This design was run with modified .lib files in place of the original ASAP7 PDK's. Gate delays, capacitances and power were changed (see the excerpt below), so these are not the results of the original ASAP7. The PDK's .lef, .gds and wire RC files are unchanged.

==> config.mk <==
export PLATFORM = asap7
export DESIGN_NAME = ingress_admit
export DESIGN_NICKNAME = d
export VERILOG_FILES = /design/src/rtl/packet_pkg.sv /design/src/rtl/sat_counter.sv /design/src/rtl/ingress_admit.sv
export SDC_FILE = /design/constraint.sdc
export NUM_CORES = 1
export LEC_CHECK = 0
export BUFFER_PORTS_ARGS = -buffer_cell BUFx4_ASAP7_75t_R
export CORE_AREA = 1 1 12.4 13.7
export CORNER = TC
export DETAILED_ROUTE_END_ITERATION = 10
export DIE_AREA = 0 0 13.4 14.7
export PLACE_DENSITY = 0.75
export SYNTH_ARGS = -nofsm -noshare
export SYNTH_HDL_FRONTEND = slang
export SYNTH_SLANG_ARGS = --single-unit
export TC_NLDM_LIB_FILES = /design/modified/asap7sc7p5t_AO_RVT_TT_nldm_211120.lib /design/modified/asap7sc7p5t_INVBUF_RVT_TT_nldm_220122.lib /design/modified/asap7sc7p5t_OA_RVT_TT_nldm_211120.lib /design/modified/asap7sc7p5t_SIMPLE_RVT_TT_nldm_211120.lib /design/modified/asap7sc7p5t_SEQ_RVT_TT_nldm_220123.lib
==> constraint.sdc <==
# times in ps, capacitances in fF
create_clock -name clk -period 300 [get_ports clk]
set_input_delay 15 -clock clk [delete_from_list [all_inputs] [get_ports clk]]
set_output_delay 15 -clock clk [all_outputs]
set_load 5 [all_outputs]
==> src/rtl/packet_pkg.sv <==
// rtl/packet_pkg.sv - shared packet layout, capture states and header legality check
package packet_pkg;

    localparam int NUM_PORTS    = 4;
    localparam int SRC_LSB      = 0;
    localparam int TGT_LSB      = 4;
    localparam int DATA_LSB     = 8;
    localparam int HDR_W        = 8;
    localparam int DATA_W_DEF   = 8;
    localparam int PACKET_WIDTH = HDR_W + DATA_W_DEF;

    typedef struct packed {
        logic [DATA_W_DEF-1:0] data;
        logic [3:0]            target;
        logic [3:0]            source;
    } pkt_t;

    typedef enum logic {
        ST_EMPTY = 1'b0,
        ST_HELD  = 1'b1
    } cap_state_t;

    // Source must be exactly this port's one-hot bit and at least one target must be set.
    function automatic logic is_legal(input logic [3:0] src, input logic [3:0] tgt, input int port_id);
        logic [3:0] w_exp_src;
        w_exp_src = 4'(1 << port_id);
        return (src == w_exp_src) && (tgt != 4'b0000);
    endfunction

endpackage

==> src/rtl/sat_counter.sv <==
// rtl/sat_counter.sv - saturating event counter with synchronous clear
module sat_counter #(
    parameter int CNT_W = 16
) (
    input  logic             clk,
    input  logic             rst,
    input  logic             inc,
    input  logic             clr,
    output logic [CNT_W-1:0] cnt
);

    logic [CNT_W-1:0] r_cnt;

    // Clear beats a coincident increment; the event is intentionally lost.
    always_ff @(posedge clk or posedge rst) begin
        if (rst) begin
            r_cnt <= '0;
        end else if (clr) begin
            r_cnt <= '0;
        end else if (inc && (r_cnt != {CNT_W{1'b1}})) begin
            r_cnt <= r_cnt + 1'b1;
        end
    end

    assign cnt = r_cnt;

endmodule

==> src/rtl/ingress_admit.sv <==
// rtl/ingress_admit.sv - per-port header check, single-packet capture with bounded retry, statistics
module ingress_admit
    import packet_pkg::*;
#(
    parameter int PORT_ID   = 0,
    parameter int RETRY_MAX = 4,
    parameter int CNT_W     = 16,
    parameter int DATA_W    = 8
) (
    input  logic                  clk,
    input  logic                  rst,
    input  logic                  valid_in,
    input  logic [3:0]            source_in,
    input  logic [3:0]            target_in,
    input  logic [DATA_W-1:0]     data_in,
    input  logic                  fifo_full,
    output logic                  fifo_wr_en,
    output logic [HDR_W+DATA_W-1:0] fifo_din,
    input  logic                  cnt_clr,
    output logic                  busy,
    output logic [CNT_W-1:0]      accept_cnt,
    output logic [CNT_W-1:0]      drop_full_cnt,
    output logic [CNT_W-1:0]      drop_bad_cnt
);

    localparam int WAIT_W = (RETRY_MAX < 1) ? 1 : $clog2(RETRY_MAX + 1);

    cap_state_t               r_state;
    cap_state_t               w_next_state;
    logic [HDR_W+DATA_W-1:0]  r_pkt;
    logic [WAIT_W-1:0]        r_wait;

    logic w_cap_v;
    logic w_legal;
    logic w_bad;
    logic w_wr;
    logic w_timeout;
    logic w_free;
    logic w_capture;
    logic w_drop_new;
    logic w_drop_full_inc;

    assign w_cap_v    = (r_state == ST_HELD);
    assign w_legal    = valid_in && is_legal(source_in, target_in, PORT_ID);
    assign w_bad      = valid_in && !is_legal(source_in, target_in, PORT_ID);
    assign w_wr       = w_cap_v && !fifo_full;
    assign w_timeout  = w_cap_v && fifo_full && (r_wait == WAIT_W'(RETRY_MAX));
    assign w_free     = !w_cap_v || w_wr || w_timeout;
    assign w_capture  = w_legal && w_free;
    assign w_drop_new = w_legal && !w_free;
    // Timeout implies free, so at most one of these fires per cycle.
    assign w_drop_full_inc = w_drop_new || w_timeout;

    always_ff @(posedge clk or posedge rst) begin
        if (rst) begin
            r_state <= ST_EMPTY;
        end else begin
            r_state <= w_next_state;
        end
    end

    always_comb begin
        w_next_state = r_state;
        if (w_capture) begin
            w_next_state = ST_HELD;
        end else if (w_wr || w_timeout) begin
            w_next_state = ST_EMPTY;
        end
    end

    always_comb begin
        fifo_wr_en = w_wr;
        busy       = w_cap_v;
    end

    always_ff @(posedge clk or posedge rst) begin
        if (rst) begin
            r_pkt  <= '0;
            r_wait <= '0;
        end else if (w_capture) begin
            r_pkt  <= {data_in, target_in, source_in};
            r_wait <= '0;
        end else if (w_wr || w_timeout) begin
            r_wait <= '0;
        end else if (w_cap_v && fifo_full) begin
            r_wait <= r_wait + 1'b1;
        end
    end

    assign fifo_din = r_pkt;

    sat_counter #(.CNT_W(CNT_W)) u_accept_cnt (
        .clk (clk),
        .rst (rst),
        .inc (w_wr),
        .clr (cnt_clr),
        .cnt (accept_cnt)
    );

    sat_counter #(.CNT_W(CNT_W)) u_drop_full_cnt (
        .clk (clk),
        .rst (rst),
        .inc (w_drop_full_inc),
        .clr (cnt_clr),
        .cnt (drop_full_cnt)
    );

    sat_counter #(.CNT_W(CNT_W)) u_drop_bad_cnt (
        .clk (clk),
        .rst (rst),
        .inc (w_bad),
        .clr (cnt_clr),
        .cnt (drop_bad_cnt)
    );

endmodule

==> asap7_excerpts/config.mk <==
# From asap7/config.mk (excerpt)
# A value set with ?= is a default, which the design's own settings replace.
export DONT_USE_CELLS          = *x1p*_ASAP7* *xp*_ASAP7*
export DONT_USE_CELLS          += SDF* ICG*
export IO_PLACER_H             ?= M4
export IO_PLACER_V             ?= M5
export PLACE_DENSITY ?= 0.60
export MIN_ROUTING_LAYER       ?= M2
export MIN_CLK_ROUTING_LAYER   ?= M4
export MAX_ROUTING_LAYER       ?= M7
==> asap7_excerpts/tech.lef <==
# From asap7/lef/asap7_tech_1x_201209.lef (excerpt)
LAYER M1
  TYPE ROUTING ;
  DIRECTION VERTICAL ;
  PITCH 0.036 ;
  WIDTH 0.018 ;
END M1
LAYER M2
  TYPE ROUTING ;
  DIRECTION HORIZONTAL ;
  WIDTH 0.018 ;
  PITCH 0.045 0.036 ;
END M2
LAYER M3
  TYPE ROUTING ;
  DIRECTION VERTICAL ;
  PITCH 0.036 ;
  WIDTH 0.018 ;
END M3
LAYER M4
  TYPE ROUTING ;
  DIRECTION HORIZONTAL ;
  PITCH 0.048 ;
  WIDTH 0.024 ;
END M4
LAYER M5
  TYPE ROUTING ;
  DIRECTION VERTICAL ;
  PITCH 0.048 ;
  WIDTH 0.024 ;
END M5
LAYER M6
  TYPE ROUTING ;
  DIRECTION HORIZONTAL ;
  PITCH 0.064 ;
  WIDTH 0.032 ;
END M6
LAYER M7
  TYPE ROUTING ;
  DIRECTION VERTICAL ;
  PITCH 0.064 ;
  WIDTH 0.032 ;
  TYPE ROUTING ;
  DIRECTION VERTICAL ;
END M7
# From asap7/lef/asap7sc7p5t_28_R_1x_220121a.lef (excerpt)
SITE asap7sc7p5t
  CLASS CORE ;
  SIZE 0.054 BY 0.270 ;
END asap7sc7p5t
==> asap7_excerpts/setRC.tcl <==
# From asap7/setRC.tcl (excerpt)
# Resistance in kohm and capacitance in fF, per um of wire. Final timing uses extracted values instead.
set_layer_rc -layer M2 -resistance 4.62311E-02 -capacitance 1.84542E-01
set_layer_rc -layer M3 -resistance 3.63251E-02 -capacitance 1.53955E-01
set_layer_rc -layer M4 -resistance 2.03083E-02 -capacitance 1.89434E-01
set_layer_rc -layer M5 -resistance 1.93005E-02 -capacitance 1.71593E-01
set_layer_rc -layer M6 -resistance 1.18619E-02 -capacitance 1.76146E-01
set_layer_rc -layer M7 -resistance 1.25311E-02 -capacitance 1.47030E-01
set_wire_rc -signal -resistance 3.23151E-02 -capacitance 1.73323E-01
set_wire_rc -clock -resistance 5.13971E-02 -capacitance 1.44549E-01
==> asap7_excerpts/modified/cells.lib <==
/* Modified .lib (not the original ASAP7 values) */
/* Excerpt of the modified library that the flow read. Cells: for some kinds of gate, the type with
   the most total area after synthesis. Some cells of the worst setup path after layout are
   included. Some of that path's arcs have their delay table, with only the index points near the
   path's slews and loads. Further tables are examples, with their first few index points only. All
   files have the units and conditions of the first. Other cells, attributes and tables are omitted.
   */
/* /design/modified/asap7sc7p5t_AO_RVT_TT_nldm_211120.lib (modified) */
library (asap7sc7p5t_AO_RVT_TT_nldm_211120) {
  delay_model : table_lookup;
  capacitive_load_unit (1,ff);
  leakage_power_unit : "1pW";
  time_unit : "1ps";
  voltage_unit : "1V";
  nom_voltage : 0.7;
  lu_table_template (delay_template_7x7_x1) {
    variable_1 : input_net_transition;
    variable_2 : total_output_net_capacitance;
  }
  cell (AO21x1_ASAP7_75t_R) {
    area : 0.08748;
    leakage_power () {
      value : 66.7332;
    }
    pin (Y) {
      direction : output;
      function : "(A1 * A2) + (B)";
      max_capacitance : 46.08;
      timing () {
        related_pin : "A1";
        timing_sense : positive_unate;
        timing_type : combinational;
        cell_rise (delay_template_7x7_x1) {
          index_1 ("5, 10, 20");
          index_2 ("0.72, 1.44, 2.88");
          values ( \
            "11.6117, 13.8907, 18.032", \
            "12.3832, 14.6612, 18.7987", \
            "13.8005, 16.0809, 20.2268" \
          );
        }
      }
    }
    pin (A1) {
      direction : input;
      capacitance : 0.717272;
    }
    pin (A2) {
      direction : input;
      capacitance : 0.735326;
    }
    pin (B) {
      direction : input;
      capacitance : 0.736251;
    }
  }
}
/* /design/modified/asap7sc7p5t_INVBUF_RVT_TT_nldm_220122.lib (modified) */
library (asap7sc7p5t_INVBUF_RVT_TT_nldm_211120) {
  lu_table_template (delay_template_7x7_x1) {
    variable_1 : input_net_transition;
    variable_2 : total_output_net_capacitance;
  }
  power_lut_template (power_template_7x7_x1) {
    variable_1 : input_transition_time;
    variable_2 : total_output_net_capacitance;
  }
  cell (BUFx2_ASAP7_75t_R) {
    area : 0.0729;
    leakage_power () {
      value : 69.5773;
    }
    pin (Y) {
      direction : output;
      function : "A";
      max_capacitance : 92.16;
      timing () {
        related_pin : "A";
        timing_sense : positive_unate;
        timing_type : combinational;
        cell_rise (delay_template_7x7_x1) {
          index_1 ("5, 10, 20");
          index_2 ("1.44, 2.88, 5.76");
          values ( \
            "12.3402, 14.7562, 19.1099", \
            "13.6355, 16.0008, 20.4342", \
            "15.9895, 18.3708, 22.7053" \
          );
        }
      }
    }
    pin (A) {
      direction : input;
      capacitance : 0.742648;
    }
  }
  cell (INVx1_ASAP7_75t_R) {
    area : 0.04374;
    leakage_power () {
      value : 39.3923;
    }
    pin (Y) {
      direction : output;
      function : "!A";
      max_capacitance : 46.08;
      timing () {
        related_pin : "A";
        timing_sense : negative_unate;
        timing_type : combinational;
        cell_rise (delay_template_7x7_x1) {
          index_1 ("5, 10, 20");
          index_2 ("0.72, 1.44");
          values ( \
            "6.35458, 9.05395", \
            "8.00341, 10.6866", \
            "10.6657, 14.0471" \
          );
        }
      }
      internal_power () {
        related_pin : "A";
        rise_power (power_template_7x7_x1) {
          index_1 ("5, 10");
          index_2 ("0.72, 1.44, 2.88");
          values ( \
            "0.102124, 0.104796, 0.106601", \
            "0.0976391, 0.10016, 0.100932" \
          );
        }
      }
    }
    pin (A) {
      direction : input;
      capacitance : 0.756312;
    }
  }
}
/* /design/modified/asap7sc7p5t_OA_RVT_TT_nldm_211120.lib (modified) */
library (asap7sc7p5t_OA_RVT_TT_nldm_211120) {
  lu_table_template (delay_template_7x7_x1) {
    variable_1 : input_net_transition;
    variable_2 : total_output_net_capacitance;
  }
  cell (OA21x2_ASAP7_75t_R) {
    area : 0.10206;
    leakage_power () {
      value : 128.032;
    }
    pin (Y) {
      direction : output;
      function : "(A1 * B) + (A2 * B)";
      max_capacitance : 92.16;
    }
    pin (A1) {
      direction : input;
      capacitance : 0.776558;
    }
    pin (A2) {
      direction : input;
      capacitance : 0.818847;
    }
    pin (B) {
      direction : input;
      capacitance : 0.801716;
    }
  }
  cell (OAI21x1_ASAP7_75t_R) {
    area : 0.11664;
    pin (Y) {
      direction : output;
      function : "(!A1 * !A2) + (!B)";
      max_capacitance : 46.08;
      timing () {
        related_pin : "A2";
        timing_sense : negative_unate;
        timing_type : combinational;
        cell_rise (delay_template_7x7_x1) {
          index_1 ("20, 40, 80, 160");
          index_2 ("0.72, 1.44, 2.88");
          values ( \
            "16.4236, 19.9621, 26.5131", \
            "20.6142, 24.8378, 32.3736", \
            "26.5703, 31.7263, 41.2069", \
            "34.7961, 41.8573, 53.9329" \
          );
        }
      }
    }
    pin (A1) {
      direction : input;
      capacitance : 1.55736;
    }
    pin (A2) {
      direction : input;
      capacitance : 1.3335;
    }
    pin (B) {
      direction : input;
      capacitance : 1.75097;
    }
  }
}
/* /design/modified/asap7sc7p5t_SIMPLE_RVT_TT_nldm_211120.lib (modified) */
library (asap7sc7p5t_SIMPLE_RVT_TT_nldm_211120) {
  lu_table_template (delay_template_7x7_x1) {
    variable_1 : input_net_transition;
    variable_2 : total_output_net_capacitance;
  }
  power_lut_template (power_template_7x7_x1) {
    variable_1 : input_transition_time;
    variable_2 : total_output_net_capacitance;
  }
  cell (AND3x1_ASAP7_75t_R) {
    area : 0.08748;
    leakage_power () {
      value : 95.722;
    }
    pin (Y) {
      direction : output;
      function : "(A * B * C)";
      max_capacitance : 46.08;
      timing () {
        related_pin : "C";
        timing_sense : positive_unate;
        timing_type : combinational;
        cell_rise (delay_template_7x7_x1) {
          index_1 ("20, 40");
          index_2 ("0.72, 1.44, 2.88");
          values ( \
            "27.8583, 31.8521, 38.7488", \
            "30.9633, 35.0551, 42.0554" \
          );
        }
      }
    }
    pin (A) {
      direction : input;
      capacitance : 0.595653;
    }
    pin (B) {
      direction : input;
      capacitance : 0.558545;
    }
    pin (C) {
      direction : input;
      capacitance : 0.557813;
    }
  }
  cell (NAND2x1_ASAP7_75t_R) {
    area : 0.08748;
    leakage_power () {
      value : 48.3548;
    }
    pin (Y) {
      direction : output;
      function : "(!A) + (!B)";
      max_capacitance : 46.08;
      timing () {
        related_pin : "A";
        timing_sense : negative_unate;
        timing_type : combinational;
        cell_rise (delay_template_7x7_x1) {
          index_1 ("5, 10");
          index_2 ("0.72, 1.44");
          values ( \
            "11.6224, 14.9423", \
            "13.5436, 16.9725" \
          );
        }
      }
    }
    pin (A) {
      direction : input;
      capacitance : 1.19812;
    }
    pin (B) {
      direction : input;
      capacitance : 1.1983;
    }
  }
  cell (NOR2x1_ASAP7_75t_R) {
    area : 0.08748;
    leakage_power () {
      value : 74.6771;
    }
    pin (Y) {
      direction : output;
      function : "(!A * !B)";
      max_capacitance : 46.08;
      timing () {
        related_pin : "A";
        timing_sense : negative_unate;
        timing_type : combinational;
        cell_rise (delay_template_7x7_x1) {
          index_1 ("5, 10, 20");
          index_2 ("0.72, 1.44, 2.88");
          values ( \
            "9.78094, 12.7377, 18.5626", \
            "11.3655, 14.3456, 20.2008", \
            "13.8814, 17.1975, 23.0841" \
          );
        }
      }
    }
    pin (A) {
      direction : input;
      capacitance : 1.30177;
    }
    pin (B) {
      direction : input;
      capacitance : 1.32233;
    }
  }
  cell (OR2x2_ASAP7_75t_R) {
    area : 0.08748;
    pin (Y) {
      direction : output;
      function : "(A) + (B)";
      max_capacitance : 92.16;
      timing () {
        related_pin : "A";
        timing_sense : positive_unate;
        timing_type : combinational;
        cell_fall (delay_template_7x7_x1) {
          index_1 ("40, 80");
          index_2 ("1.44, 2.88, 5.76");
          values ( \
            "24.8952, 27.5897, 32.0738", \
            "30.2075, 33.0613, 37.6774" \
          );
        }
      }
    }
    pin (A) {
      direction : input;
      capacitance : 0.547254;
    }
    pin (B) {
      direction : input;
      capacitance : 0.562425;
    }
  }
  cell (OR3x1_ASAP7_75t_R) {
    area : 0.08748;
    leakage_power () {
      value : 58.284;
    }
    pin (Y) {
      direction : output;
      function : "(A) + (B) + (C)";
      max_capacitance : 46.08;
      internal_power () {
        related_pin : "C";
        rise_power (power_template_7x7_x1) {
          index_1 ("5, 10");
          index_2 ("0.72, 1.44, 2.88");
          values ( \
            "0.060857, 0.0634032, 0.0656", \
            "0.0586132, 0.0611121, 0.0637075" \
          );
        }
      }
    }
    pin (A) {
      direction : input;
      capacitance : 0.63883;
    }
    pin (B) {
      direction : input;
      capacitance : 0.597307;
    }
    pin (C) {
      direction : input;
      capacitance : 0.597616;
    }
  }
  cell (OR5x1_ASAP7_75t_R) {
    area : 0.11664;
    pin (Y) {
      direction : output;
      function : "(A) + (B) + (C) + (D) + (E)";
      max_capacitance : 46.08;
      timing () {
        related_pin : "D";
        timing_sense : positive_unate;
        timing_type : combinational;
        cell_fall (delay_template_7x7_x1) {
          index_1 ("40, 80, 160");
          index_2 ("2.88, 5.76, 11.52");
          values ( \
            "49.2902, 58.5406, 74.5781", \
            "53.7709, 63.1245, 79.2043", \
            "60.1877, 69.7854, 86.1643" \
          );
        }
      }
    }
    pin (A) {
      direction : input;
      capacitance : 0.557994;
    }
    pin (B) {
      direction : input;
      capacitance : 0.50724;
    }
    pin (C) {
      direction : input;
      capacitance : 0.505446;
    }
    pin (D) {
      direction : input;
      capacitance : 0.506127;
    }
    pin (E) {
      direction : input;
      capacitance : 0.54642;
    }
  }
  cell (TIEHIx1_ASAP7_75t_R) {
    area : 0.04374;
    leakage_power () {
      value : 0.675161;
    }
    pin (H) {
      direction : output;
      function : "1";
    }
  }
  cell (XNOR2x2_ASAP7_75t_R) {
    area : 0.16038;
    leakage_power () {
      value : 144.288;
    }
    pin (Y) {
      direction : output;
      function : "(A * B) + (!A * !B)";
      max_capacitance : 92.16;
      timing () {
        related_pin : "A";
        timing_sense : positive_unate;
        timing_type : combinational;
        when : "B";
        cell_rise (delay_template_7x7_x1) {
          index_1 ("5, 10, 20");
          index_2 ("1.44, 2.88");
          values ( \
            "14.7471, 17.2359", \
            "15.5247, 18.0131", \
            "17.0386, 19.5188" \
          );
        }
      }
    }
    pin (A) {
      direction : input;
      capacitance : 1.06019;
    }
    pin (B) {
      direction : input;
      capacitance : 1.02498;
    }
  }
}
/* /design/modified/asap7sc7p5t_SEQ_RVT_TT_nldm_220123.lib (modified) */
library (asap7sc7p5t_SEQ_RVT_TT_nldm_220123) {
  lu_table_template (delay_template_7x7) {
    variable_1 : input_net_transition;
    variable_2 : total_output_net_capacitance;
  }
  power_lut_template (passive_power_template_7x1) {
    variable_1 : input_transition_time;
  }
  cell (DFFASRHQNx1_ASAP7_75t_R) {
    area : 0.37908;
    leakage_power () {
      value : 161.591;
    }
    pin (QN) {
      direction : output;
      function : "IQN";
      max_capacitance : 46.08;
      timing () {
        related_pin : "CLK";
        timing_sense : non_unate;
        timing_type : rising_edge;
        cell_fall (delay_template_7x7) {
          index_1 ("10, 20");
          index_2 ("1.44, 2.88");
          values ( \
            "70.6323, 81.3556", \
            "74.5959, 85.3213" \
          );
        }
      }
    }
    pin (CLK) {
      direction : input;
      capacitance : 0.495302;
      internal_power () {
        when : "(!D * !RESETN * !SETN * !QN)";
        rise_power (passive_power_template_7x1) {
          index_1 ("5, 10, 20");
          values ( \
            "0.154868, 0.153183, 0.150352" \
          );
        }
      }
    }
    pin (D) {
      direction : input;
      capacitance : 0.600997;
    }
    pin (RESETN) {
      direction : input;
      capacitance : 0.791575;
    }
    pin (SETN) {
      direction : input;
      capacitance : 1.15501;
    }
    ff (IQN,IQNN) {
      clear : "!SETN";
      clocked_on : "CLK";
      next_state : "!D";
      preset : "!RESETN";
    }
  }
}
The following results are with the modified .lib, not the original.
* Word-level counts from Yosys, hierarchy flattened
Cells that the tools add are included.
** Operators by class
- Reductions and logical operators :: 25
- Multipliers :: 0
- Multiplexer cells :: 11
- Equality and inequality tests :: 5
- Add/sub/neg operators :: 4
- Bitwise operators :: 0
- Order comparisons :: 0
- Div/mod/pow operators :: 0
- Shift operators :: 0
** Operator list (count)
- 16-bit two-way mux :: 6
- 16-bit by 1-bit adder with 16-bit output (second input constant) :: 3
- 16-bit != test (second input constant) :: 3
- 1-bit logical AND :: 11
- 3-bit two-way mux :: 3
- 2-bit nonzero test :: 4
- 4-bit by 1-bit == test with 1-bit output (second input constant) :: 1
- 1-bit zero test :: 4
- 1-bit logical OR :: 4
- 4-bit nonzero test :: 1
- 3-bit by 1-bit adder with 3-bit output (second input constant) :: 1
- 3-bit == test (second input constant) :: 1
- 3-bit nonzero test :: 1
- 1-bit two-way mux :: 2
** Storage, ports and cells
- Input bits :: 21
- Register bits after elaboration :: 68
- Bits in latches :: 0
- Memories kept :: 0
- RAM bits :: 0
- Logic and storage cells :: 51
- Output and inout port bits :: 66
- Memory bits (read-only) :: 0

* Logic depth before layout (Yosys ltp)
- Depth in word-level cells :: 10
- Depth in mapped cells :: 7
- Depth with buffers taken out :: 5

* Modules after synthesis
From an unflattened synthesis, not the netlist that was laid out.
** Second synthesis, totals
- Cells, all modules :: 381
- Area, all modules :: 53.202 µm²
** By module, submodules not included
- sat_counter :: cells an instance 94, area each 13.020 µm², times used 3, seq. area each 6.065 µm²
- ingress_admit :: cells an instance 99, area each 14.143 µm², times used 1, seq. area each 7.582 µm²

* Least setup slack after synthesis
No wires, ideal clock.
- Kind :: register to register
- From :: register r_state (netlist: busy)
- To :: register r_pkt[7] (netlist: fifo_din[7])
- Data arrival time :: 290.1 ps
- Slack :: -13.2 ps
- Required time :: 276.9 ps
- Buffers on the path :: 1
- Library setup time :: 23.1 ps
- Clock period less this slack :: 313.2 ps
- Cell stages (with the launch flop) :: 6
- Cells stage by stage :: DFFASRHQNx1 > INVx1 > NAND2x1 > OAI21x1 > BUFx3 > OA21x2
** On the way
- Cells in the longest elaborated chain, start to end :: 4
- Elaborated cells between the ends (all ways) :: 7
- Those cells by class :: reduce/logical: 7
** Ends and longest elaborated chain
- start: declaration :: line ingress_admit.sv:28 : cap_state_t r_state;
- start signal: assignment :: line ingress_admit.sv:58 : r_state <= w_next_state;
- 1-bit zero test (tied with other cells) :: line ingress_admit.sv:48 : assign w_free = !w_cap_v || w_wr || w_timeout;
- 1-bit logical OR or 1-bit logical AND (tied branches) :: line ingress_admit.sv:48, ingress_admit.sv:47
- 1-bit logical OR * :: line ingress_admit.sv:48
- 1-bit logical AND * :: line ingress_admit.sv:49 : assign w_capture = w_legal && w_free;
- end signal: assignment :: line ingress_admit.sv:81 : r_pkt <= {data_in, target_in, source_in};
- end: declaration :: line ingress_admit.sv:30 : logic [HDR_W+DATA_W-1:0] r_pkt;
Every way passes the cells marked *; elsewhere a longest branch is shown, timed or not.
A chain may end at the register's enable or synchronous reset.

* Final worst setup path
- From :: register u_drop_bad_cnt.r_cnt[3] (netlist: u_drop_bad_cnt.cnt[3])
- To :: register u_drop_bad_cnt.r_cnt[8] (netlist: u_drop_bad_cnt.cnt[8])
** On the way
- Cells in the longest elaborated chain, start to end :: 3
- Elaborated cells between the ends (all ways) :: 6
- Those cells by class :: add/sub: 1; eq/ne: 1; mux: 2; reduce/logical: 2
** Ends and longest elaborated chain
- start: declaration :: line sat_counter.sv:12 : logic [CNT_W-1:0] r_cnt;
- start signal: assignment :: line sat_counter.sv:21 : r_cnt <= r_cnt + 1'b1;
- 16-bit by 1-bit adder with 16-bit output or 16-bit != test (tied branches) :: line sat_counter.sv:21, sat_counter.sv:20
- 16-bit two-way mux or 1-bit logical AND (tied branches) :: line sat_counter.sv:20 : end else if (inc && (r_cnt != {CNT_W{1'b1}})) begin
- 16-bit two-way mux or 2-bit nonzero test (tied branches)
Parallel ways exist; a longest one is shown, timed or not. The select of a mux whose other input is x is not followed.

* The excerpt's cells in the synthesized netlist
** Cells by type
- DFFASRHQNx1 :: count 68, area 25.777 µm²
- INVx1 :: count 76, area 3.324 µm²
- OR3x1 :: count 30, area 2.624 µm²
- AND3x1 :: count 25, area 2.187 µm²
- OA21x2 :: count 21, area 2.143 µm²
- OAI21x1 :: count 18, area 2.100 µm²
- NAND2x1 :: count 22, area 1.925 µm²
- AO21x1 :: count 15, area 1.312 µm²
- XNOR2x2 :: count 8, area 1.283 µm²
- NOR2x1 :: count 12, area 1.050 µm²
- OR5x1 :: count 9, area 1.050 µm²
- OR2x2 :: count 11, area 0.962 µm²
- BUFx2 :: count 13, area 0.948 µm²
- TIEHIx1 :: count 1, area 0.044 µm²
- other types (18) :: count 73, area 8.748 µm²
- all cells :: count 402, area 55.477 µm²

* Cell delays on the worst setup path of the routed design
Extracted parasitics: loads include the wires, and delays are computed at the effective capacitance, not at the whole load.
** Launch
- Kind :: register to register
- Clock arrival at the launching flip-flop :: 46.0 ps
** Arc by arc
- DFFASRHQNx1 :: timing arc CLK->QN, transitions rise->fall, wire delay to the input 0.0 ps, input transition 16.0 ps, fanout 3, load 2.59 fF, arc delay 81.4 ps
- OR5x1 :: timing arc D->Y, transitions fall->fall, wire delay to the input 0.3 ps, input transition 43.2 ps, fanout 5, load 5.58 fF, arc delay 57.7 ps
- OR2x2 :: timing arc A->Y, transitions fall->fall, wire delay to the input 1.1 ps, input transition 40.6 ps, fanout 2, load 1.18 fF, arc delay 24.5 ps
- OR4x1 :: timing arc C->Y, transitions fall->fall, wire delay to the input 0.1 ps, input transition 8.4 ps, fanout 8, load 8.23 fF, arc delay 51.5 ps
- OAI21x1 :: timing arc A2->Y, transitions fall->rise, wire delay to the input 1.2 ps, input transition 52.9 ps, fanout 1, load 0.85 fF, arc delay 23.4 ps
- AND3x1 :: timing arc C->Y, transitions rise->rise, wire delay to the input 0.1 ps, input transition 25.8 ps, fanout 1, load 0.69 fF, arc delay 28.6 ps
** End of the path
- Data arrival time :: 315.8 ps
- Required time :: 326.0 ps
- Slack :: 10.2 ps

The following results are with the modified .lib, not the original.
==> results.json <==
{
  "finalMaxSlewViolations": 0,
  "track_usage_pct": 7.839,
  "gp_congestion": 0.5721,
  "total_power_w": 0.0003558,
  "async_reset_ff_share_pct": 100.0,
  "clkLatencyLatePin_ps": 47,
  "vias": 4452,
  "clockBufferDepth": 2,
  "yosys.area.top_type": "DFFASRHQNx1",
  "synth_seq_cells": 68,
  "die_area_sq_um": 197.0,
  "drc": 0,
  "num_antenna_cells": 0,
  "holdWs_ps": -3.807,
  "area_delta_synth_final_pct": 34.85,
  "grt_setup_unrepaired": "no",
  "setup_tns_ps": 0,
  "grt_first_pass_wirelength_um": 1975,
  "drive_gt1_share_pct": 38.13,
  "violations": "hold timing",
  "drt_pass1_iterations": 4,
  "regArea_sq_um": 25.78,
  "cap_violations": 0,
  "crit_required_ps": 326,
  "routed_wl_um": 1217,
  "critPathLaunchType": "flop",
  "critPathKind": "flop to flop",
  "relSlewSlack_pct": 42.07,
  "seq_area_frac_synth_pct": 46.47,
  "clock_skew_ps": 3.517,
  "cp_max_fo": 8,
  "drt_iter0_markers": 85,
  "synth_cells": 402,
  "ys_types": 32,
  "fill_cells": 748,
  "die-width_um": 13.40,
  "hp-class": "input port to async pin",
  "viasPerCell": 6.333,
  "arrival_ps": 316,
  "pwr_density_cell_mw_per_mm2": 4756,
  "overflow": 0,
  "synth.area.top_cells": "DFFASRHQNx1, INVx1, OR3x1, AND3x1, OA21x2",
  "p_leak_nw": 39.09,
  "vdd_drop_max_v": 0.001752,
  "min_period_ps": 289.8,
  "nets": 627,
  "initial_core_util_pct": 39.39,
  "ys.flop_type": "DFFASRHQNx1",
  "cts_sinks": 68,
  "wl_per_cell_um": 1.731,
  "grt_pass1_vias": 4256,
  "cts_buffers": 9,
  "worst_slew_pin_slew_ps": 185.4,
  "path_clk_slew_ps": 17,
  "fp.coreArea_sq_um": 140.8,
  "htree_levels": 3,
  "multi_input_area_sq_um": 25.05,
  "cts_tree": "built",
  "synth_top_cell_area_share_pct": 46.47,
  "grt_max_degree": 69,
  "syn_avg_cell_area_sq_um": 0.1380,
  "status": "finished, violations left",
  "hold_violations": 14,
  "setup_viol": 0,
  "fp-row-count": 46,
  "ys.warnings.count": 1,
  "worstSetupEndpointType": "flop",
  "dp_hpwl_um": 882.3,
  "synth.cell_area_sq_um": 55.48,
  "max_freq_mhz": 3451,
  "finalCritPeriodShare_pct": 96.60,
  "dieHeight_um": 14.70,
  "ioPinCount": 87,
  "post-route-util_pct": 53.12,
  "port_buffers": 86,
  "ant_nets": 0,
  "clockRootBuffer": "BUFx4"
}
[worst max-delay path, stage by stage (launching register included)]
cell and delay [ps]:
DFFASRHQNx1 81, OR5x1 58, OR2x2 24, OR4x1 51, OAI21x1 23, AND3x1 29
[state kept, by name, indices dropped and copies added (netlist names)]
name                 cells
r_wait                   3
u_accept_cnt.cnt        16
u_drop_bad_cnt.cnt      16
fifo_din                16
u_drop_full_cnt.cnt     16
busy                     1
[metrics by stage]
step           cells  hold WS [ps]  instance area (sq um)  setup slack, ps
6_report         703        -3.807                  74.81            10.21
2_1_floorplan    469         25.56                  58.42            4.541
3_5_place_dp     670         36.44                  72.10            3.385
5_1_grt          703         1.174                  74.81            5.169
4_1_cts          702         2.911                  74.65           0.5039
3_3_place_gp     670         35.90                  72.10            8.295
[layer usage]
layer | wire length [um] | global-route usage [%] | part of all wire [%] | vias to the layer above
M1 | - | - | - | 1689
M2 | 425 | 16.54 | 35 | 2420
M3 | 618 | 15.92 | 51 | 283
M4 | 125 | 2.725 | 10 | 60
M5 | 47 | 3.186 | 3.9 | 0
M6 | 0 | 0 | 0 | 0
M7 | 0 | 0 | 0 | -
[synth_stat cells (all sizes together), types with 4 or more instances]
master,n
XNOR2,8
AO21,15
INV,76
NAND2,22
OR5,9
BUF,17
OR3,30
NOR2,13
DFFASRHQN,68
AOI21,9
OA211,7
OR4,20
OAI21,18
AO31,4
AND2,14
OR2,12
AND3,25
OA21,21
[report_power, final]
part	internal, W	switching, W
combinational	0.0000295	0.0000675
sequential	0.000108	0.0000118
clock	0.0000352	0.000104
total	0.000173	0.000183
[repair_timing]
item,in CTS,in global routing
hold buffers,16,0
endpoints found under the hold margin,21,0
resized for setup,0,2
setup endpoints to repair,0,7
setup buffers,0,1
[cells by family after synthesis]
group	count (synthesis)	share of synthesized area, %
AOI/OAI and AO/OA	79	16.45
xor gates and xnor gates	8	2.313
buffers and inverters	93	8.436
DFF	68	46.47
other	1	0.07884
and+or+nand+nor	153	26.25
[final timing paths]
kind	from	endpoint	slack (ps)	cells past startpoint
worst max-delay path	u_drop_bad_cnt.cnt[3]	u_drop_bad_cnt.cnt[8]	10	5
worst min-delay path	rst	u_drop_bad_cnt.cnt[5]	-4	3
worst max register to register	u_drop_bad_cnt.cnt[3]	u_drop_bad_cnt.cnt[8]	10	5
worst min register to register	fifo_din[0]	fifo_din[0]	69	1
max in group asynchronous	rst	u_drop_full_cnt.cnt[7]	243	3
min in group clk	data_in[0]	fifo_din[8]	5	3
[layout by cell type (no fill, tap or decap), drive strengths merged]
cell / netlist / final
AOI21: 9 / 9
OR2: 12 / 12
AND2: 14 / 14
NAND2: 22 / 22
AO22: 1 / 1
OAI21: 18 / 18
DFFASRHQN: 68 / 68
OA211: 7 / 7
BUF: 17 / 154
AND3: 25 / 25
AO32: 1 / 1
AOI211: 3 / 3
AO31: 4 / 4
AND5: 3 / 3
OA21: 21 / 21
OR4: 20 / 20
NOR2: 13 / 13
NOR3: 3 / 3
OR3: 30 / 30
TIEHI: 1 / 68
AND4: 2 / 2
OR5: 9 / 9
INV: 76 / 81
XNOR2: 8 / 8
AO21: 15 / 15
[cell type report]
| class | instances | area share [%] |
|---|---|---|
| clock buffer | 11 | 1.423 |
| clock inverter | 5 | 0.4288 |
| inverter | 76 | 4.483 |
| multi-input combinational | 240 | 33.48 |
| sequential | 68 | 34.46 |
| tap | 92 | 3.586 |
| tie | 68 | 3.976 |
| timing repair buffer | 143 | 18.16 |
Note: power is estimated with default switching activity, not from simulation.
